This run uses the IHP SG13G2 PDK with a modified .lib file. The gates' delay, capacitance and power values were changed, so the results differ from those of the original IHP SG13G2. The other PDK files (.lef, .gds, wire RC) are unchanged.

$ cat config.mk
export PLATFORM = ihp-sg13g2
export DESIGN_NAME = conv_arbiter_flat
export DESIGN_NICKNAME = d
export VERILOG_FILES = /design/src/rtl/conv_arbiter_if.sv /design/src/rtl/conv_arbiter.sv /design/src/flat_wrapper.sv
export SDC_FILE = /design/constraint.sdc
export NUM_CORES = 1
export LEC_CHECK = 0
export BUFFER_PORTS_ARGS = -buffer_cell sg13g2_buf_2
export CELL_PAD_IN_SITES_DETAIL_PLACEMENT = 1
export CELL_PAD_IN_SITES_GLOBAL_PLACEMENT = 2
export CORE_AREA = 18 18 577 580
export DETAILED_ROUTE_END_ITERATION = 8
export DIE_AREA = 0 0 595 598
export GPL_ROUTABILITY_DRIVEN = 0
export GPL_TIMING_DRIVEN = 0
export LIB_FILES = /design/modified/sg13g2_stdcell_typ_1p20V_25C.lib
export PLACE_DENSITY = 0.46
export SLEW_MARGIN = 20
export SYNTH_ARGS = -nofsm -noshare
export SYNTH_HDL_FRONTEND = slang
export SYNTH_SLANG_ARGS = --single-unit
export TNS_END_PERCENT = 100
$ cat constraint.sdc
create_clock -name clk -period 3.9 [get_ports clk]
set_input_delay 0.39 -clock clk [delete_from_list [all_inputs] [get_ports clk]]
set_output_delay 0.39 -clock clk [all_outputs]
set_load 0.01 [all_outputs]
$ cat src/rtl/conv_arbiter_if.sv
// Conv datatypes plus the requester/ConvUnit bundle used by conv_arbiter.
// Latency: none (wires only).
// Backpressure: carries valid/ready pairs for requests, responses and the ConvUnit link.
// Ports (slave = arbiter view):
//   req_valid/req_ready/req_data/req_kernel   per-requester job handshake
//   rsp_valid/rsp_ready/rsp_result            per-requester result handshake, shared result bus
//   conv_in_*/conv_kernel/conv_result/conv_out_*  link to the shared ConvUnit
package Conv;
    localparam int LEN    = 4;
    localparam int DATA_W = 64;
    typedef logic [DATA_W-1:0] data_t;
    typedef data_t [LEN-1:0]   data_vector;
    typedef logic [63:0]       result_t;
endpackage

interface conv_arbiter_if #(
    parameter int NUM_REQ = 4
);
    logic [NUM_REQ-1:0]              req_valid;
    logic [NUM_REQ-1:0]              req_ready;
    Conv::data_t [NUM_REQ-1:0]       req_data;
    Conv::data_vector [NUM_REQ-1:0]  req_kernel;

    logic [NUM_REQ-1:0]              rsp_valid;
    logic [NUM_REQ-1:0]              rsp_ready;
    Conv::result_t                   rsp_result;

    Conv::data_t                     conv_in_data;
    Conv::data_vector                conv_kernel;
    logic                            conv_in_valid;
    logic                            conv_in_ready;
    Conv::result_t                   conv_result;
    logic                            conv_out_valid;
    logic                            conv_out_ready;

    modport slave (
        input  req_valid, req_data, req_kernel, rsp_ready,
        input  conv_in_ready, conv_result, conv_out_valid,
        output req_ready, rsp_valid, rsp_result,
        output conv_in_data, conv_kernel, conv_in_valid, conv_out_ready
    );

    modport master (
        output req_valid, req_data, req_kernel, rsp_ready,
        output conv_in_ready, conv_result, conv_out_valid,
        input  req_ready, rsp_valid, rsp_result,
        input  conv_in_data, conv_kernel, conv_in_valid, conv_out_ready
    );
endinterface

$ cat src/rtl/conv_arbiter.sv
// Round-robin share of one in-order ConvUnit between NUM_REQ requesters; result routing via a tag FIFO.
// Latency: request handshake -> conv_in_valid 1 cycle; results routed combinationally to the owner.
// Backpressure: no grant while MAX_OUT jobs are in flight; a stalled head owner stalls all later results.
// Ports: clk, rst (async active-low), bus (conv_arbiter_if.slave), outstanding (tag FIFO occupancy),
//        orphan_err (sticky: a result arrived with nothing in flight).
module conv_arbiter #(
    parameter  int NUM_REQ = 4,
    parameter  int MAX_OUT = 4,   // power of two, >= 2, so tag pointers wrap naturally
    localparam int ID_W    = $clog2(NUM_REQ),
    localparam int CNT_W   = $clog2(MAX_OUT) + 1
) (
    input  logic              clk,
    input  logic              rst,
    conv_arbiter_if.slave     bus,
    output logic [CNT_W-1:0]  outstanding,
    output logic              orphan_err
);
    localparam int AW = $clog2(MAX_OUT);

    typedef enum logic {IDLE, ISSUE} state_t;
    state_t state_q, state_d;

    logic [ID_W-1:0]  ptr_q;
    logic [ID_W-1:0]  pend_q;
    logic [ID_W-1:0]  grant;
    logic [ID_W-1:0]  cand;
    logic [ID_W-1:0]  head;
    logic             can_grant;
    logic             push;
    logic             pop;
    logic             fifo_empty;

    logic [ID_W-1:0]  tag_mem [MAX_OUT];
    logic [AW-1:0]    wr_ptr;
    logic [AW-1:0]    rd_ptr;
    logic [CNT_W-1:0] count_q;

    // Scan downward so the last hit is the nearest valid requester after ptr_q.
    always_comb begin
        grant = ptr_q;
        cand  = '0;
        for (int k = NUM_REQ; k >= 1; k--) begin
            cand = ID_W'((int'(ptr_q) + k) % NUM_REQ);
            if (bus.req_valid[cand]) begin
                grant = cand;
            end
        end
    end

    assign can_grant     = rst && (state_q == IDLE) && (|bus.req_valid)
                           && (count_q < CNT_W'(MAX_OUT));
    assign bus.req_ready = can_grant ? (NUM_REQ'(1) << grant) : '0;
    assign push          = (state_q == ISSUE) && bus.conv_in_ready;
    assign bus.conv_in_valid = (state_q == ISSUE);

    always_ff @(posedge clk or negedge rst) begin
        if (!rst) begin
            state_q <= IDLE;
        end else begin
            state_q <= state_d;
        end
    end

    always_comb begin
        state_d = state_q;
        case (state_q)
            IDLE:    if (can_grant)         state_d = ISSUE;
            ISSUE:   if (bus.conv_in_ready) state_d = IDLE;
            default:                        state_d = IDLE;
        endcase
    end

    // Job capture: operands are held stable for the whole ISSUE phase.
    always_ff @(posedge clk or negedge rst) begin
        if (!rst) begin
            ptr_q            <= ID_W'(NUM_REQ - 1);
            pend_q           <= '0;
            bus.conv_in_data <= '0;
            bus.conv_kernel  <= '0;
        end else if (can_grant) begin
            ptr_q            <= grant;
            pend_q           <= grant;
            bus.conv_in_data <= bus.req_data[grant];
            bus.conv_kernel  <= bus.req_kernel[grant];
        end
    end

    // Response routing: the oldest in-flight tag owns whatever ConvUnit presents.
    assign fifo_empty         = (count_q == '0);
    assign head               = tag_mem[rd_ptr];
    assign bus.rsp_result     = bus.conv_result;
    assign bus.rsp_valid      = (rst && !fifo_empty && bus.conv_out_valid)
                                ? (NUM_REQ'(1) << head) : '0;
    // With nothing in flight, accept (and drop) anything ConvUnit offers.
    assign bus.conv_out_ready = rst && (fifo_empty || bus.rsp_ready[head]);
    assign pop                = !fifo_empty && bus.conv_out_valid && bus.conv_out_ready;

    always_ff @(posedge clk) begin
        if (push) begin
            tag_mem[wr_ptr] <= pend_q;
        end
    end

    always_ff @(posedge clk or negedge rst) begin
        if (!rst) begin
            wr_ptr     <= '0;
            rd_ptr     <= '0;
            count_q    <= '0;
            orphan_err <= 1'b0;
        end else begin
            if (push) wr_ptr <= wr_ptr + AW'(1);
            if (pop)  rd_ptr <= rd_ptr + AW'(1);
            case ({push, pop})
                2'b10:   count_q <= count_q + CNT_W'(1);
                2'b01:   count_q <= count_q - CNT_W'(1);
                default: count_q <= count_q;
            endcase
            if (fifo_empty && bus.conv_out_valid) begin
                orphan_err <= 1'b1;
            end
        end
    end

    assign outstanding = count_q;
endmodule

$ cat src/flat_wrapper.sv
// flat-port wrapper written by rule: the top's interface ports become plain ports
module conv_arbiter_flat 
#(
    parameter  int NUM_REQ = 4,
    parameter  int MAX_OUT = 4,                                                        
    localparam int ID_W    = $clog2(NUM_REQ),
    localparam int CNT_W   = $clog2(MAX_OUT) + 1
)
  (clk, rst, outstanding, orphan_err, bus_req_valid, bus_req_data, bus_req_kernel, bus_rsp_ready, bus_conv_in_ready, bus_conv_result, bus_conv_out_valid, bus_req_ready, bus_rsp_valid, bus_rsp_result, bus_conv_in_data, bus_conv_kernel, bus_conv_in_valid, bus_conv_out_ready);
  conv_arbiter_if #(.NUM_REQ(NUM_REQ)) bus_i ();
  input  logic clk;
  input  logic rst;
  output logic [CNT_W-1:0] outstanding;
  output logic orphan_err;
  input wire logic [$bits(bus_i.req_valid)-1:0] bus_req_valid;
  input wire logic [$bits(bus_i.req_data)-1:0] bus_req_data;
  input wire logic [$bits(bus_i.req_kernel)-1:0] bus_req_kernel;
  input wire logic [$bits(bus_i.rsp_ready)-1:0] bus_rsp_ready;
  input wire logic [$bits(bus_i.conv_in_ready)-1:0] bus_conv_in_ready;
  input wire logic [$bits(bus_i.conv_result)-1:0] bus_conv_result;
  input wire logic [$bits(bus_i.conv_out_valid)-1:0] bus_conv_out_valid;
  output wire logic [$bits(bus_i.req_ready)-1:0] bus_req_ready;
  output wire logic [$bits(bus_i.rsp_valid)-1:0] bus_rsp_valid;
  output wire logic [$bits(bus_i.rsp_result)-1:0] bus_rsp_result;
  output wire logic [$bits(bus_i.conv_in_data)-1:0] bus_conv_in_data;
  output wire logic [$bits(bus_i.conv_kernel)-1:0] bus_conv_kernel;
  output wire logic [$bits(bus_i.conv_in_valid)-1:0] bus_conv_in_valid;
  output wire logic [$bits(bus_i.conv_out_ready)-1:0] bus_conv_out_ready;
  assign bus_i.req_valid = bus_req_valid;
  assign bus_i.req_data = bus_req_data;
  assign bus_i.req_kernel = bus_req_kernel;
  assign bus_i.rsp_ready = bus_rsp_ready;
  assign bus_i.conv_in_ready = bus_conv_in_ready;
  assign bus_i.conv_result = bus_conv_result;
  assign bus_i.conv_out_valid = bus_conv_out_valid;
  assign bus_req_ready = bus_i.req_ready;
  assign bus_rsp_valid = bus_i.rsp_valid;
  assign bus_rsp_result = bus_i.rsp_result;
  assign bus_conv_in_data = bus_i.conv_in_data;
  assign bus_conv_kernel = bus_i.conv_kernel;
  assign bus_conv_in_valid = bus_i.conv_in_valid;
  assign bus_conv_out_ready = bus_i.conv_out_ready;
  conv_arbiter #(.NUM_REQ(NUM_REQ), .MAX_OUT(MAX_OUT)) u_core (.clk(clk), .rst(rst), .bus(bus_i), .outstanding(outstanding), .orphan_err(orphan_err));
endmodule
$ cat ihp-sg13g2_excerpts/config.mk
# Excerpt of ihp-sg13g2/config.mk
# A value set with ?= is a default, which the design's own settings replace.
export DONT_USE_CELLS += \
sg13g2_lgcp_1 \
sg13g2_sighold \
sg13g2_slgcp_1 \
sg13g2_dfrbp_2
export CORE_MARGIN ?= 17.5
export PLACE_DENSITY ?= 0.65
export MIN_ROUTING_LAYER    ?= Metal2
export MAX_ROUTING_LAYER    ?= Metal5
$ cat ihp-sg13g2_excerpts/tech.lef
# Excerpt of ihp-sg13g2/lef/sg13g2_tech.lef
LAYER Metal2
  TYPE ROUTING ;
  DIRECTION VERTICAL ;
  PITCH 0.48 ;
  WIDTH 0.20 ;
END Metal2
LAYER Metal3
  TYPE ROUTING ;
  DIRECTION HORIZONTAL ;
  PITCH 0.42 ;
  WIDTH 0.20 ;
END Metal3
LAYER Metal4
  TYPE ROUTING ;
  DIRECTION VERTICAL ;
  PITCH 0.48 ;
  WIDTH 0.20 ;
END Metal4
LAYER Metal5
  TYPE ROUTING ;
  DIRECTION HORIZONTAL ;
  PITCH 0.42 ;
  WIDTH 0.20 ;
END Metal5
# Excerpt of ihp-sg13g2/lef/sg13g2_stdcell.lef
SITE CoreSite
  CLASS CORE ;
  SIZE 0.48 BY 3.78 ;
END CoreSite
$ cat ihp-sg13g2_excerpts/setRC.tcl
# Excerpt of ihp-sg13g2/setRC.tcl
# Resistance in kohm and capacitance in pF, per um of wire. Final timing uses extracted values instead.
set_layer_rc -layer Metal2 -resistance 2.53519E-03 -capacitance 1.69121E-04
set_layer_rc -layer Metal3 -resistance 1.54329E-03 -capacitance 1.82832E-04
set_layer_rc -layer Metal4 -resistance 6.31424E-04 -capacitance 1.66454E-04
set_layer_rc -layer Metal5 -resistance 6.84051E-04 -capacitance 8.57431E-05
set_wire_rc -signal -resistance 2.07259E-03 -capacitance 1.73072E-04
set_wire_rc -clock -resistance 2.48603E-03 -capacitance 1.44812E-04
$ cat ihp-sg13g2_excerpts/modified/cells.lib
/* modified .lib (not the original values) */
/* An excerpt, not the whole library; the values are the modified ones that the flow read. It holds,
   for a selection of cell families, the type with the most instances after synthesis (run 1). It
   also covers part of the worst setup path after layout (run 1). Delay tables are given for some
   arcs of that path, cut to the rows and columns near its slews and loads. The other tables are
   samples, cut to their first index points. Everything else is left out. */
/* /design/modified/sg13g2_stdcell_typ_1p20V_25C.lib (modified) */
library (sg13g2_stdcell_typ_1p20V_25C) {
  delay_model : table_lookup;
  capacitive_load_unit (1,pf);
  leakage_power_unit : "1pW";
  time_unit : "1ns";
  voltage_unit : "1V";
  input_threshold_pct_fall : 50;
  input_threshold_pct_rise : 50;
  nom_voltage : 1.2;
  output_threshold_pct_fall : 50;
  output_threshold_pct_rise : 50;
  slew_lower_threshold_pct_fall : 20;
  slew_lower_threshold_pct_rise : 20;
  slew_upper_threshold_pct_fall : 80;
  slew_upper_threshold_pct_rise : 80;
  power_lut_template (POWER_7x7ds1) {
    variable_1 : input_transition_time;
    variable_2 : total_output_net_capacitance;
  }
  lu_table_template (TIMING_DELAY_7x7ds1) {
    variable_1 : input_net_transition;
    variable_2 : total_output_net_capacitance;
  }
  power_lut_template (passive_POWER_7x1ds1) {
    variable_1 : input_transition_time;
  }
  cell (sg13g2_a21oi_1) {
    area : 9.072;
    cell_leakage_power : 127.069;
    pin (Y) {
      direction : "output";
      function : "!((A1*A2)+B1)";
      timing () {
        related_pin : "A1";
        timing_sense : negative_unate;
        timing_type : combinational;
        cell_fall (TIMING_DELAY_7x7ds1) {
          index_1 ("0.0186, 0.0966");
          index_2 ("0.001, 0.0234, 0.039");
          values ( \
            "0.0548872, 0.186645, 0.275641", \
            "0.0953993, 0.245039, 0.334838" \
          );
        }
      }
    }
    pin (A1) {
      direction : "input";
      capacitance : 0.00301392;
    }
    pin (A2) {
      direction : "input";
      capacitance : 0.00304949;
    }
    pin (B1) {
      direction : "input";
      capacitance : 0.00287829;
    }
  }
  cell (sg13g2_and3_1) {
    area : 12.7008;
    cell_leakage_power : 76.2642;
    pin (X) {
      direction : "output";
      function : "(A*B*C)";
      timing () {
        related_pin : "A";
        timing_sense : positive_unate;
        timing_type : combinational;
        cell_rise (TIMING_DELAY_7x7ds1) {
          index_1 ("0.0186, 0.0966, 0.174");
          index_2 ("0.001, 0.0234");
          values ( \
            "0.102486, 0.188679", \
            "0.138738, 0.225513", \
            "0.165128, 0.253652" \
          );
        }
      }
    }
    pin (A) {
      direction : "input";
      capacitance : 0.00271322;
    }
    pin (B) {
      direction : "input";
      capacitance : 0.00269042;
    }
    pin (C) {
      direction : "input";
      capacitance : 0.00269905;
    }
  }
  cell (sg13g2_buf_1) {
    area : 7.2576;
    cell_leakage_power : 57.3648;
    pin (X) {
      direction : "output";
      function : "A";
      timing () {
        related_pin : "A";
        timing_sense : positive_unate;
        timing_type : combinational;
        cell_rise (TIMING_DELAY_7x7ds1) {
          index_1 ("0.0186, 0.0966");
          index_2 ("0.0648, 0.108, 0.18, 0.3");
          values ( \
            "0.207737, 0.315872, 0.496096, 0.796202", \
            "0.238221, 0.346522, 0.526658, 0.827055" \
          );
        }
      }
      internal_power () {
        related_pin : "A";
        rise_power (POWER_7x7ds1) {
          index_1 ("0.0186, 0.0966");
          index_2 ("0.001, 0.0234");
          values ( \
            "0.00617157, 0.00661437", \
            "0.00587849, 0.00624144" \
          );
        }
      }
    }
    pin (A) {
      direction : "input";
      capacitance : 0.00212759;
    }
  }
  cell (sg13g2_buf_2) {
    area : 9.072;
    pin (X) {
      direction : "output";
      function : "A";
      timing () {
        related_pin : "A";
        timing_sense : positive_unate;
        timing_type : combinational;
        cell_fall (TIMING_DELAY_7x7ds1) {
          index_1 ("0.0186, 0.0966");
          index_2 ("0.001, 0.0468");
          values ( \
            "0.0549429, 0.110311", \
            "0.0875958, 0.144134" \
          );
        }
      }
    }
    pin (A) {
      direction : "input";
      capacitance : 0.0024621;
    }
  }
  cell (sg13g2_dfrbpq_1) {
    area : 48.9888;
    cell_leakage_power : 510.516;
    pin (Q) {
      direction : "output";
      function : "IQ";
      timing () {
        related_pin : "CLK";
        timing_sense : non_unate;
        timing_type : rising_edge;
        cell_fall (TIMING_DELAY_7x7ds1) {
          index_1 ("0.0186, 0.0966");
          index_2 ("0.001, 0.0234");
          values ( \
            "0.161999, 0.219574", \
            "0.201489, 0.259196" \
          );
        }
      }
    }
    pin (CLK) {
      direction : "input";
      capacitance : 0.00329592;
      internal_power () {
        rise_power (passive_POWER_7x1ds1) {
          index_1 ("0.0186, 0.0966");
          values ( \
            "0.00927931, 0.00895482" \
          );
        }
      }
    }
    pin (D) {
      direction : "input";
      capacitance : 0.00168935;
    }
    pin (RESET_B) {
      direction : "input";
      capacitance : 0.00605313;
    }
    ff (IQ,IQN) {
      clear : "RESET_B'";
      clocked_on : "CLK";
      next_state : "D";
    }
  }
  cell (sg13g2_inv_1) {
    area : 5.4432;
    cell_leakage_power : 53.5527;
    pin (Y) {
      direction : "output";
      function : "!(A)";
      timing () {
        related_pin : "A";
        timing_sense : negative_unate;
        timing_type : combinational;
        cell_fall (TIMING_DELAY_7x7ds1) {
          index_1 ("0.174, 0.3294");
          index_2 ("0.001, 0.0234");
          values ( \
            "0.0509109, 0.153414", \
            "0.0646078, 0.204868" \
          );
        }
      }
    }
    pin (A) {
      direction : "input";
      capacitance : 0.0028101;
    }
  }
  cell (sg13g2_mux2_1) {
    area : 18.144;
    cell_leakage_power : 251.266;
    pin (X) {
      direction : "output";
      function : "(!S*A0)+(S*A1)";
      timing () {
        related_pin : "A0";
        timing_sense : positive_unate;
        timing_type : combinational;
        cell_rise (TIMING_DELAY_7x7ds1) {
          index_1 ("0.0186, 0.0966, 0.174");
          index_2 ("0.001, 0.0234");
          values ( \
            "0.0800954, 0.151691", \
            "0.1161, 0.188033", \
            "0.1406, 0.213439" \
          );
        }
      }
      internal_power () {
        related_pin : "S";
        rise_power (POWER_7x7ds1) {
          index_1 ("0.0186, 0.0966, 0.174");
          index_2 ("0.001, 0.0234");
          values ( \
            "0.0084414, 0.00879535", \
            "0.00835645, 0.00869246", \
            "0.00832743, 0.0085976" \
          );
        }
      }
    }
    pin (A0) {
      direction : "input";
      capacitance : 0.00266933;
    }
    pin (A1) {
      direction : "input";
      capacitance : 0.00276923;
    }
    pin (S) {
      direction : "input";
      capacitance : 0.0048483;
    }
  }
  cell (sg13g2_nand2_1) {
    area : 7.2576;
    cell_leakage_power : 61.7467;
    pin (Y) {
      direction : "output";
      function : "!(A*B)";
    }
    pin (A) {
      direction : "input";
      capacitance : 0.00320338;
    }
    pin (B) {
      direction : "input";
      capacitance : 0.00330571;
    }
  }
  cell (sg13g2_nand2_2) {
    area : 10.8864;
    pin (Y) {
      direction : "output";
      function : "!(A*B)";
      timing () {
        related_pin : "A";
        timing_sense : negative_unate;
        timing_type : combinational;
        cell_rise (TIMING_DELAY_7x7ds1) {
          index_1 ("0.0186, 0.0966");
          index_2 ("0.001, 0.0468");
          values ( \
            "0.0245338, 0.104032", \
            "0.0467663, 0.155222" \
          );
        }
      }
    }
    pin (A) {
      direction : "input";
      capacitance : 0.0062067;
    }
    pin (B) {
      direction : "input";
      capacitance : 0.00634157;
    }
  }
  cell (sg13g2_nor3_1) {
    area : 9.072;
    cell_leakage_power : 98.8875;
    pin (Y) {
      direction : "output";
      function : "!(A+B+C)";
      timing () {
        related_pin : "A";
        timing_sense : negative_unate;
        timing_type : combinational;
        cell_rise (TIMING_DELAY_7x7ds1) {
          index_1 ("0.0966, 0.174");
          index_2 ("0.001, 0.0234, 0.039");
          values ( \
            "0.155557, 0.460536, 0.668727", \
            "0.179164, 0.493518, 0.702035" \
          );
        }
      }
    }
    pin (A) {
      direction : "input";
      capacitance : 0.00273999;
    }
    pin (B) {
      direction : "input";
      capacitance : 0.00275026;
    }
    pin (C) {
      direction : "input";
      capacitance : 0.00263787;
    }
  }
  cell (sg13g2_o21ai_1) {
    area : 9.072;
    cell_leakage_power : 84.8488;
    pin (Y) {
      direction : "output";
      function : "!((A1+A2)*B1)";
      timing () {
        related_pin : "A1";
        timing_sense : negative_unate;
        timing_type : combinational;
        cell_rise (TIMING_DELAY_7x7ds1) {
          index_1 ("0.0186, 0.0966, 0.174");
          index_2 ("0.001, 0.0234, 0.039");
          values ( \
            "0.10561, 0.353331, 0.522955", \
            "0.15065, 0.404531, 0.574602", \
            "0.179937, 0.448349, 0.619042" \
          );
        }
      }
    }
    pin (A1) {
      direction : "input";
      capacitance : 0.00323669;
    }
    pin (A2) {
      direction : "input";
      capacitance : 0.00320698;
    }
    pin (B1) {
      direction : "input";
      capacitance : 0.00308124;
    }
  }
  cell (sg13g2_or4_1) {
    area : 14.5152;
    cell_leakage_power : 74.4654;
    pin (X) {
      direction : "output";
      function : "(A+B+C+D)";
      timing () {
        related_pin : "A";
        timing_sense : positive_unate;
        timing_type : combinational;
        cell_rise (TIMING_DELAY_7x7ds1) {
          index_1 ("0.0186, 0.0966");
          index_2 ("0.001, 0.0234");
          values ( \
            "0.0709275, 0.144051", \
            "0.116162, 0.189124" \
          );
        }
      }
    }
    pin (A) {
      direction : "input";
      capacitance : 0.00282076;
    }
    pin (B) {
      direction : "input";
      capacitance : 0.00272189;
    }
    pin (C) {
      direction : "input";
      capacitance : 0.00268619;
    }
    pin (D) {
      direction : "input";
      capacitance : 0.0025967;
    }
  }
  cell (sg13g2_tiehi) {
    area : 7.2576;
    cell_leakage_power : 33.6783;
    pin (L_HI) {
      direction : "output";
      function : "1";
    }
  }
  cell (sg13g2_xnor2_1) {
    area : 14.5152;
    cell_leakage_power : 118.808;
    pin (Y) {
      direction : "output";
      function : "!(A^B)";
      timing () {
        related_pin : "A";
        timing_sense : non_unate;
        timing_type : combinational;
        cell_rise (TIMING_DELAY_7x7ds1) {
          index_1 ("0.0186, 0.0966");
          index_2 ("0.001, 0.0234");
          values ( \
            "0.0440608, 0.150996", \
            "0.0663696, 0.177052" \
          );
        }
      }
    }
    pin (A) {
      direction : "input";
      capacitance : 0.00708346;
    }
    pin (B) {
      direction : "input";
      capacitance : 0.00641127;
    }
  }
}
# results with the modified .lib
Use of the excerpt's cells after synthesis (run 1)
instances and area
  cell                           count  area (sq um)
  dfrbpq_1                       341    16705.2
  mux2_1                         328    5951.2
  buf_1                          100    725.8
  nand2_1                        9      65.3
  nor3_1                         8      72.6
  xnor2_1                        7      101.6
  a21oi_1                        6      54.4
  buf_2                          6      54.4
  o21ai_1                        5      45.4
  inv_1                          5      27.2
  and3_1                         3      38.1
  nand2_2                        2      21.8
  or4_1                          1      14.5
  tiehi                          1      7.3
  types not in the excerpt (16)  433    14571.4
  all cells                      1255   38456.2

Slew, load and delay along the final worst setup path (run 1)
Loads are pin plus wire capacitance. Wire resistance can move a delay away from a plain table lookup.

launch
  path type = register to output
  launch clock arrival = 0.2808 ns

arcs
  cell      arc       transitions   input wire delay (ns)  slew at the input (ns)  fanout  load (pF)  arc delay (ns)  output arrival (ns)
  dfrbpq_1  CLK to Q  rise to fall  0.0000                 0.0237                  1       0.0038     0.1718          0.4526
  buf_2     A to X    fall to fall  0.0000                 0.0230                  4       0.0240     0.0845          0.5371
  nand2_2   A to Y    fall to rise  0.0002                 0.0436                  2       0.0076     0.0444          0.5818
  a21oi_1   A1 to Y   rise to fall  0.0001                 0.0394                  1       0.0062     0.0972          0.6790
  nor3_2    A to Y    fall to rise  0.0001                 0.0792                  1       0.0150     0.2312          0.9103
  buf_4     A to X    rise to rise  0.0005                 0.1985                  4       0.0530     0.1733          1.0841
  buf_8     A to X    rise to rise  0.0015                 0.0655                  2       0.0246     0.0790          1.1645
  buf_1     A to X    rise to rise  0.0008                 0.0246                  8       0.1377     0.3835          1.5488
  buf_8     A to X    rise to rise  0.0139                 0.5032                  3       0.0279     0.1742          1.7368
  buf_1     A to X    rise to rise  0.0003                 0.0426                  8       0.0843     0.2636          2.0007
  inv_1     A to Y    rise to fall  0.0046                 0.3119                  3       0.0124     0.1319          2.1372
  nor3_1    A to Y    fall to rise  0.0001                 0.0997                  1       0.0052     0.2144          2.3517
  buf_2     A to X    rise to rise  0.0001                 0.1818                  1       0.0166     0.1297          2.4815

end of the path
  arrival = 2.4819 ns
  data required time = 3.5100 ns
  path slack = 1.0281 ns

# results with the modified .lib
==> flow_metrics.tcl, run 1 <==
set metrics [dict create \
    cts_setup_buffers 0 \
    ys_ff_latch 341 \
    place_ws_ps 531 \
    arrival_ps 2480 \
    crit_slowest_cell "buf_1" \
    drt_first_pass_iters 4 \
    relSlewSlack_pct 78.6 \
    ant_nets 0 \
    clkTransAtPathRegs_ps 20 \
    maxCapViolations 0 \
    critPathMaxFanout 8 \
    whs_path_depth 2 \
    core_region_area_mm2 0.313 \
    start_kind "flop" \
    cts_buffers 52 \
    timing.final.ws_setup_ps 1030 \
    grt_overflow 0 \
    worstMarginPinSlew_ps 536 \
    hp-start "bus_conv_in_ready" \
    clock-sinks 341 \
    final_common_cell "buf_2" \
    synth.distinct_cells 30 \
    fin_crit_sh_pct 73.6 \
    hold_viol_final 0 \
    final_cell_mix "1,694 x buf_2, 341 x dfrbpq_1, 328 x mux2_1" \
    drive_above_1_share_pct 58.2 \
    worst-setup-path-type "reg -> out" \
    finalClockSkew_ps 11.4 \
    syn_inst 1255 \
    holdBufCountCts 0 \
    wire_per_inst_um 85.5 \
    status "completed" \
    cts-root-buf "buf_16" \
    drc 0 \
    die_y_um 598 \
    via_per_inst 6.34 \
    r2r-start "u_core.ptr_q[0]$_DFFE_PN1P_" \
    fillers 22800 \
    grt_pass1_wl_um 330000 \
    cts.repair.resized 0 \
    grt_setup_unrepaired "false" \
    netlist_area_mm2 0.0385 \
    grt_max_degree 9 \
    clockBufferDepth 3 \
    clk_latency_ps 290 \
    ys.flop_type "dfrbpq_1" \
    hpwl_um 246000 \
    crit_family "buffers and inverters" \
    min_period_ps 2870 \
    die-width_um 595 \
    ys_seq_area_share_pct 43.4 \
    start_util_pct 12.3 \
    fp-row-count 148 \
    grt_pass1_vias 23300 \
    hp-class "in -> reg" \
    power_density_mw_per_mm2 379 \
    crit_path_cell_trace "buf_2 -> nand2_2 -> a21oi_1 -> nor3_2 -> buf_4 -> buf_8 -> buf_1 -> buf_8 -> buf_1 -> inv_1 -> nor3_1 -> buf_2" \
    htree_levels 3 \
    holdPathEnd "u_core.bus.conv_in_valid$_DFF_PN0_" \
    vias 20200 \
    portBuffers 1688 \
    drv_slew 0 \
    cts_tree "done" \
    postSynthAreaPerCell_um2 30.6 \
    p_leak_nw 9520 \
    ios 1754 \
    whs_ps 300 \
    nets 4520 \
    setup_violations 0 \
    endpoint_kind "output port" \
    finalPower_w 0.0219 \
    rrSetupSlack_ps 1430 \
    dieArea_mm2 0.356 \
    worst-endpoint-required_ps 3510 \
    antenna_found_initial 51 \
    drv_fanout 0 \
    drt_iter0_drc 884 \
    r2r-end "u_core.bus.conv_kernel[154]$_DFFE_PN0P_" \
    ys_warn_count 1 \
    grtUsageTotal_pct 9.46 \
    slowest_delay_ps 380 \
    routed_wl_um 272000 \
    fmax_mhz 348 \
    cp_num_buf_inv 8 \
    vdd_ir_drop_max_mv 4.42 \
    n_tap_cell 0 \
    reg2reg_depth 11 \
    syn2layout_area_growth_pct 50.0 \
]
worst reg2reg max path: stages (launching register included):
cell and delay [ps]:
dfrbpq_1 170, buf_2 80, nand2_2 40, a21oi_1 100, nor3_2 230, buf_4 170, buf_8 80, buf_1 380
buf_8 190, buf_1 370, mux4_1 370, mux2_1 130
synth_stat cells (3+ instances only):
library cell	count	area share (%)
buf_16	9	1.1
dfrbpq_1	341	43
mux4_1	323	32
inv_1	5	0.071
a21oi_1	6	0.14
nor2_1	7	0.13
xnor2_1	7	0.26
and3_1	3	0.099
o21ai_1	5	0.12
nor3_1	8	0.19
buf_1	100	1.9
mux2_1	328	15
buf_2	6	0.14
buf_4	24	0.91
nand2_1	9	0.17
buf_8	54	3.3
flip-flops by register name, indices dropped and copies added, names as in the netlist:
register                  flops
u_core.tag_mem                8
u_core.orphan_err             1
u_core.bus.conv_in_valid      1
u_core.rd_ptr                 2
u_core.pend_q                 2
u_core.outstanding            3
u_core.bus.conv_kernel      256
u_core.ptr_q                  2
u_core.wr_ptr                 2
u_core.bus.conv_in_data      64
kinds of logic after synthesis:
group                  Yosys count  share of synthesized area (%)
AO/OA/AOI/OAI                   15                          0.392
other                            1                         0.0189
AND/OR/NAND/NOR                 41                          0.991
buffers and inverters          198                           7.38
flip-flops                     341                           43.4
XOR/XNOR                         8                          0.302
multiplexers                   651                           47.5
routing by layer:
metal | vias to the layer above | wire (um) | global-route usage [%]
Metal5 | - | 999 | 0.109
Metal4 | 64 | 1980 | 0.179
Metal3 | 259 | 131000 | 16.6
Metal2 | 10400 | 138000 | 21.3
Metal1 | 9472 | - | -
through the flow:
step                setup TNS, ps  utilization, %  std cells  area, um2
floorplan                       0               -       1262      38500
global placement         -1261310            17.2       2950      53800
detailed placement              0            17.6       3110      55000
CTS                             0            18.4       3168      57600
global route                    0            18.4       3182      57700
finish                          0            18.4       3184      57700
cell type report:
| cell class | count | area [um2] | area share, % |
|---|---|---|---|
| sequential | 341 | 16700 | 29.0 |
| inverter | 5 | 27.2 | 0.0472 |
| multi-input combinational | 715 | 18900 | 32.8 |
| tie | 8 | 58.1 | 0.101 |
| clock buffer | 57 | 2590 | 4.48 |
| buffer | 193 | 2810 | 4.87 |
| timing repair buffer | 1848 | 16500 | 28.6 |
| clock inverter | 1 | 10.9 | 0.0189 |
| antenna | 16 | 87.1 | 0.151 |
worst max path at each step:
stage / startpoint / to / slack, ps / cells past startpoint
6_report: u_core.ptr_q[0]$_DFFE_PN1P_ / bus_req_ready[2] / 1030 / 12
5_1_grt: u_core.ptr_q[0]$_DFFE_PN1P_ / bus_req_ready[2] / 580 / 12
4_1_cts: u_core.ptr_q[0]$_DFFE_PN1P_ / bus_req_ready[2] / 750 / 12
3_5_place_dp: rst / u_core.bus.conv_in_data[2]$_DFFE_PN0P_ / 530 / 11
3_3_place_gp: rst / u_core.bus.conv_in_data[2]$_DFFE_PN0P_ / -2460 / 7
2_1_floorplan: bus_req_valid[1] / bus_req_ready[0] / 2170 / 9
report_power, final:
group	switching, W	internal (W)
combinational	0.00509	0.00646
clock	0.00133	0.00230
sequential	0.000600	0.00607
total	0.00702	0.0148
(Power assumes the default switching activity.)
==> run 2, diff against run 1 <==
CORE_AREA = 18 18 580 583   (was 18 18 577 580)
DIE_AREA = 0 0 598 601   (was 0 0 595 598)
clock period = 2.9 ns   (was 3.9 ns; I/O delays follow)
# results with the modified .lib
==> flow_metrics.tcl, run 2 (synthesis gave the netlist of run 1 again) <==
set metrics [dict create \
    grt_max_degree 9 \
    holdBufCountCts 0 \
    drive_above_1_share_pct 58.3 \
    start_util_pct 12.2 \
    worst-setup-path-type "in -> reg" \
    n_tap_cell 0 \
    fp-row-count 149 \
    grtUsageTotal_pct 9.57 \
    relSlewSlack_pct 78.7 \
    drv_slew 0 \
    maxCapViolations 0 \
    rrSetupSlack_ps 610 \
    wire_per_inst_um 87.1 \
    htree_levels 3 \
    die_y_um 601 \
    fillers 23100 \
    die-width_um 598 \
    crit_slowest_cell "buf_1" \
    status "completed" \
    cts-root-buf "buf_16" \
    drt_first_pass_iters 5 \
    core_region_area_mm2 0.316 \
    regMostFlops "u_core.bus.conv_kernel" \
    place_ws_ps 17.7 \
    reg_top3 "u_core.bus.conv_kernel x256, u_core.bus.conv_in_data x64, u_core.tag_mem x8" \
    vdd_ir_drop_max_mv 6.63 \
    cp_common_cell "buf_1" \
    endpoint_kind "flop" \
    fmax_mhz 406 \
    instances_no_fill 3181 \
    hold_viol_final 0 \
    dieArea_mm2 0.359 \
    cts_buffers 52 \
    grt_setup_unrepaired "false" \
    clk_latency_ps 280 \
    largest_reg_flops 256 \
    clock-sinks 341 \
    worstMarginPinSlew_ps 533 \
    cts_tree "done" \
    grt_pass1_wl_um 336000 \
    finalClockSkew_ps 6.18 \
    min_period_ps 2470 \
    drv_fanout 0 \
    routed_wl_um 277000 \
    slowest_delay_ps 310 \
    hpwl_um 252000 \
    arrival_ps 2620 \
    whs_ps 209 \
    grt_overflow 0 \
    timing.final.ws_setup_ps 435 \
    grt_pass1_vias 23500 \
    clockBufferDepth 3 \
    setup_violations 0 \
    ant_nets 0 \
    start_kind "primary input" \
    crit_path_cell_trace "buf_2 -> buf_1 -> buf_1 -> buf_1 -> buf_4 -> and3_1 -> buf_2 -> buf_2 -> buf_1 -> buf_1 -> buf_1 -> mux2_1" \
    power_density_mw_per_mm2 510 \
    nets 4519 \
    clkTransAtPathRegs_ps 30 \
    final_cell_mix "1,696 x buf_2, 341 x dfrbpq_1, 328 x mux2_1" \
    critPathMaxFanout 8 \
    ios 1754 \
    fin_util_pct 18.2 \
    fin_crit_sh_pct 85.0 \
    final_common_cell "buf_2" \
    antenna_found_initial 56 \
    via_per_inst 6.45 \
    vias 20500 \
    portBuffers 1688 \
    p_leak_nw 9650 \
    drc 0 \
    worst-endpoint-required_ps 3050 \
    fin_tns_setup_ps 0 \
    placedCellCount 3109 \
    drt_iter0_drc 1152 \
    hp-class "in -> reg" \
    syn2layout_area_growth_pct 49.9 \
]
[run 2: changes by cell type in the layout (fill, tap and decap cells not counted), sizes merged]
cell	before	now
antennanp	16	14
buf	2098	2097
[run 2: timing repair]
| item | 4_1_cts | 5_1_grt |
|---|---|---|
| setup buffers | 0 | 0 |
| gates resized for setup | 1 | 1 |
| endpoints found under the setup margin | 2 | 2 |
[run 2: power by group]
group / internal (W) / total [W] / switching (W)
Sequential: 0.00816 / 0.00901 / 0.000856
Combinational: 0.00869 / 0.0155 / 0.00682
Clock: 0.00310 / 0.00488 / 0.00178
Total: 0.0199 / 0.0294 / 0.00946
[run 2: critical path: cells and delay by family]
kind	cells	cell delay (ps)
simple gates	1	150
mux	1	230
buf+inv	10	1910
[run 2: per-stage QoR]
| step | area, um2 | total power [W] |
|---|---|---|
| 6_report | 57700 | 0.0294 |
| 5_1_grt | 57600 | 0.0309 |
| 4_1_cts | 57600 | 0.0298 |
| 3_5_place_dp | 55000 | 0.0249 |
| 3_3_place_gp | 53800 | 0.0244 |
| 2_1_floorplan | 38500 | 0.0180 |
[run 2: worst paths after layout]
kind,from,endpoint,cells past startpoint
worst max-delay path,rst,u_core.bus.conv_kernel[151]$_DFFE_PN0P_,12
worst min register to register,u_core.outstanding[2]$_DFFE_PN0P_,u_core.outstanding[2]$_DFFE_PN0P_,1
worst max register to register,u_core.ptr_q[0]$_DFFE_PN1P_,u_core.bus.conv_kernel[152]$_DFFE_PN0P_,11
worst min-delay path,bus_conv_in_ready,u_core.bus.conv_in_valid$_DFF_PN0_,2
max in group asynchronous,rst,u_core.bus.conv_kernel[86]$_DFFE_PN0P_,7
min in group asynchronous,rst,u_core.bus.conv_kernel[232]$_DFFE_PN0P_,3
[run 2: final cells by class]
class,instances,area [um2],share of cell area (%)
buffer,193,2810,4.88
multi-input combinational,715,18900,32.8
inverter,5,27.2,0.0472
sequential,341,16700,29.0
clock inverter,1,10.9,0.0189
clock buffer,57,2590,4.48
timing repair buffer,1847,16500,28.6
tie,8,58.1,0.101
antenna,14,76.2,0.132
[run 2: layer usage]
| layer | up-vias | routed length (um) | GRT usage [%] |
|---|---|---|---|
| Metal3 | 366 | 133000 | 16.7 |
| Metal2 | 10600 | 140000 | 21.6 |
| Metal1 | 9455 | - | - |
| Metal4 | 72 | 2480 | 0.150 |
| Metal5 | - | 1710 | 0.204 |
==> run 3, diff against run 2 <==
PLACE_DENSITY = 0.43   (was 0.46)
# results with the modified .lib
==> flow_metrics.tcl, run 3 (synthesis gave the netlist of run 1 again) <==
set metrics [dict create \
    worstMarginPinSlew_ps 507 \
    grt_overflow 0 \
    min_period_ps 2470 \
    cts_buffers 52 \
    fin_crit_sh_pct 85.1 \
    relSlewSlack_pct 79.8 \
    drv_slew 0 \
    cts_tree "done" \
    drt_first_pass_iters 4 \
    drive_above_1_share_pct 58.3 \
    dieArea_mm2 0.359 \
    clk_latency_ps 290 \
    maxCapViolations 0 \
    critPathMaxFanout 8 \
    largest_reg_flops 256 \
    fillers 23200 \
    regMostFlops "u_core.bus.conv_kernel" \
    placedCellCount 3110 \
    reg2reg_depth 11 \
    nets 4520 \
    instances_no_fill 3179 \
    clock-sinks 341 \
    reg_top3 "u_core.bus.conv_kernel x256, u_core.bus.conv_in_data x64, u_core.tag_mem x8" \
    fmax_mhz 405 \
    routed_wl_um 275000 \
    ant_nets 0 \
    cp_common_cell "buf_2" \
    worst-endpoint-required_ps 2610 \
    portBuffers 1688 \
    final_cell_mix "1,695 x buf_2, 341 x dfrbpq_1, 328 x mux2_1" \
    finalPower_w 0.0294 \
    htree_levels 3 \
    p_leak_nw 9650 \
    fp-row-count 149 \
    crit_slowest_cell "nor3_2" \
    drt_iter0_drc 1012 \
    clockBufferDepth 3 \
    cts_setup_buffers 0 \
    wire_per_inst_um 86.4 \
    setup_violations 0 \
    cp_num_buf_inv 8 \
    antenna_found_initial 57 \
    hpwl_um 249000 \
    grt_max_degree 9 \
    syn2layout_area_growth_pct 49.9 \
    endpoint_kind "output port" \
    clkTransAtPathRegs_ps 30 \
    start_util_pct 12.2 \
    hold_viol_final 0 \
    cts-root-buf "buf_16" \
    die-width_um 598 \
    vias 20200 \
    grtUsageTotal_pct 9.49 \
    drc 0 \
    cp_num_cells 12 \
    core_region_area_mm2 0.316 \
    hp-class "in -> reg" \
    grt_setup_unrepaired "false" \
    drv_fanout 0 \
    arrival_ps 2180 \
    worst-setup-path-type "reg -> out" \
    start_kind "flop" \
    crit_path_cell_trace "buf_2 -> nand2_2 -> a21oi_1 -> nor3_2 -> buf_4 -> buf_8 -> buf_4 -> buf_8 -> buf_2 -> inv_1 -> nor3_1 -> buf_2" \
    status "completed" \
    fin_tns_setup_ps 0 \
    whs_path_depth 2 \
    final_common_cell "buf_2" \
    holdBufCountCts 0 \
    vdd_ir_drop_max_mv 5.45 \
    via_per_inst 6.36 \
    whs_ps 187 \
    die_y_um 601 \
    power_density_mw_per_mm2 510 \
    grt_pass1_wl_um 333000 \
    grt_pass1_vias 23300 \
    finalClockSkew_ps 13.2 \
    n_tap_cell 0 \
    ios 1754 \
    crit_family "buffers and inverters" \
    slowest_delay_ps 330 \
]
run 3: changes by cell type in the layout (fill, tap and decap cells not counted):
cell	previous run	this run
antennanp	14	11
buf_1	257	258
buf_2	1696	1695
buf_4	24	25
run 3: timing repair:
action,4_1_cts,5_1_grt
pin swaps,1,1
setup endpoints to repair,4,2
resized for setup,2,1
endpoints found under the hold margin,0,0
cloned,0,0
run 3: cell type report:
cell class | instances | area, um2 | area share (%)
Multi-Input combinational cell | 715 | 18900 | 32.8
Sequential cell | 341 | 16700 | 29.0
Timing Repair Buffer | 1848 | 16500 | 28.6
Buffer | 193 | 2810 | 4.88
Clock buffer | 57 | 2590 | 4.49
Antenna cell | 11 | 59.9 | 0.104
Tie cell | 8 | 58.1 | 0.101
Inverter | 5 | 27.2 | 0.0472
Clock inverter | 1 | 10.9 | 0.0189
run 3: worst paths after layout:
path | start | to | slack [ps]
max in group asynchronous | rst | u_core.bus.conv_kernel[72]$_DFFE_PN0P_ | 1250
worst max-delay path | u_core.ptr_q[0]$_DFFE_PN1P_ | bus_req_ready[2] | 430
worst max register to register | u_core.ptr_q[0]$_DFFE_PN1P_ | u_core.bus.conv_kernel[123]$_DFFE_PN0P_ | 640
worst min register to register | u_core.bus.conv_kernel[229]$_DFFE_PN0P_ | u_core.bus.conv_kernel[229]$_DFFE_PN0P_ | 330
min in group asynchronous | rst | u_core.bus.conv_in_data[23]$_DFFE_PN0P_ | 510
worst min-delay path | bus_conv_in_ready | u_core.bus.conv_in_valid$_DFF_PN0_ | 190
run 3: metrics by stage:
stage | utilization (%) | setup slack [ps] | cell area [um2]
5_1_grt | 18.2 | 26.4 | 57600
3_5_place_dp | 17.4 | -131 | 55000
2_1_floorplan | - | 1370 | 38500
3_3_place_gp | 17.0 | -4190 | 53800
6_report | 18.2 | 431 | 57600
4_1_cts | 18.2 | 11.5 | 57600
run 3: layer usage:
| layer | wire length (um) | track usage, % | vias to the layer above |
|---|---|---|---|
| Metal3 | 132000 | 16.6 | 303 |
| Metal5 | 886 | 0.229 | - |
| Metal2 | 140000 | 21.5 | 10400 |
| Metal4 | 2090 | 0.130 | 74 |
| Metal1 | - | - | 9468 |
run 3: power by group:
group | switching (W) | internal [W] | total, W
logic | 0.00676 | 0.00869 | 0.0155
clock network | 0.00187 | 0.00310 | 0.00498
registers | 0.000840 | 0.00816 | 0.00900
total | 0.00947 | 0.0199 | 0.0294
run 3: worst reg2reg max path, delay by kind of cell, from the launching register on:
family	cells	stage delay, ps
compound gates	1	100
buf+inv	6	970
flops	1	170
mux	2	520
simple gates	2	380
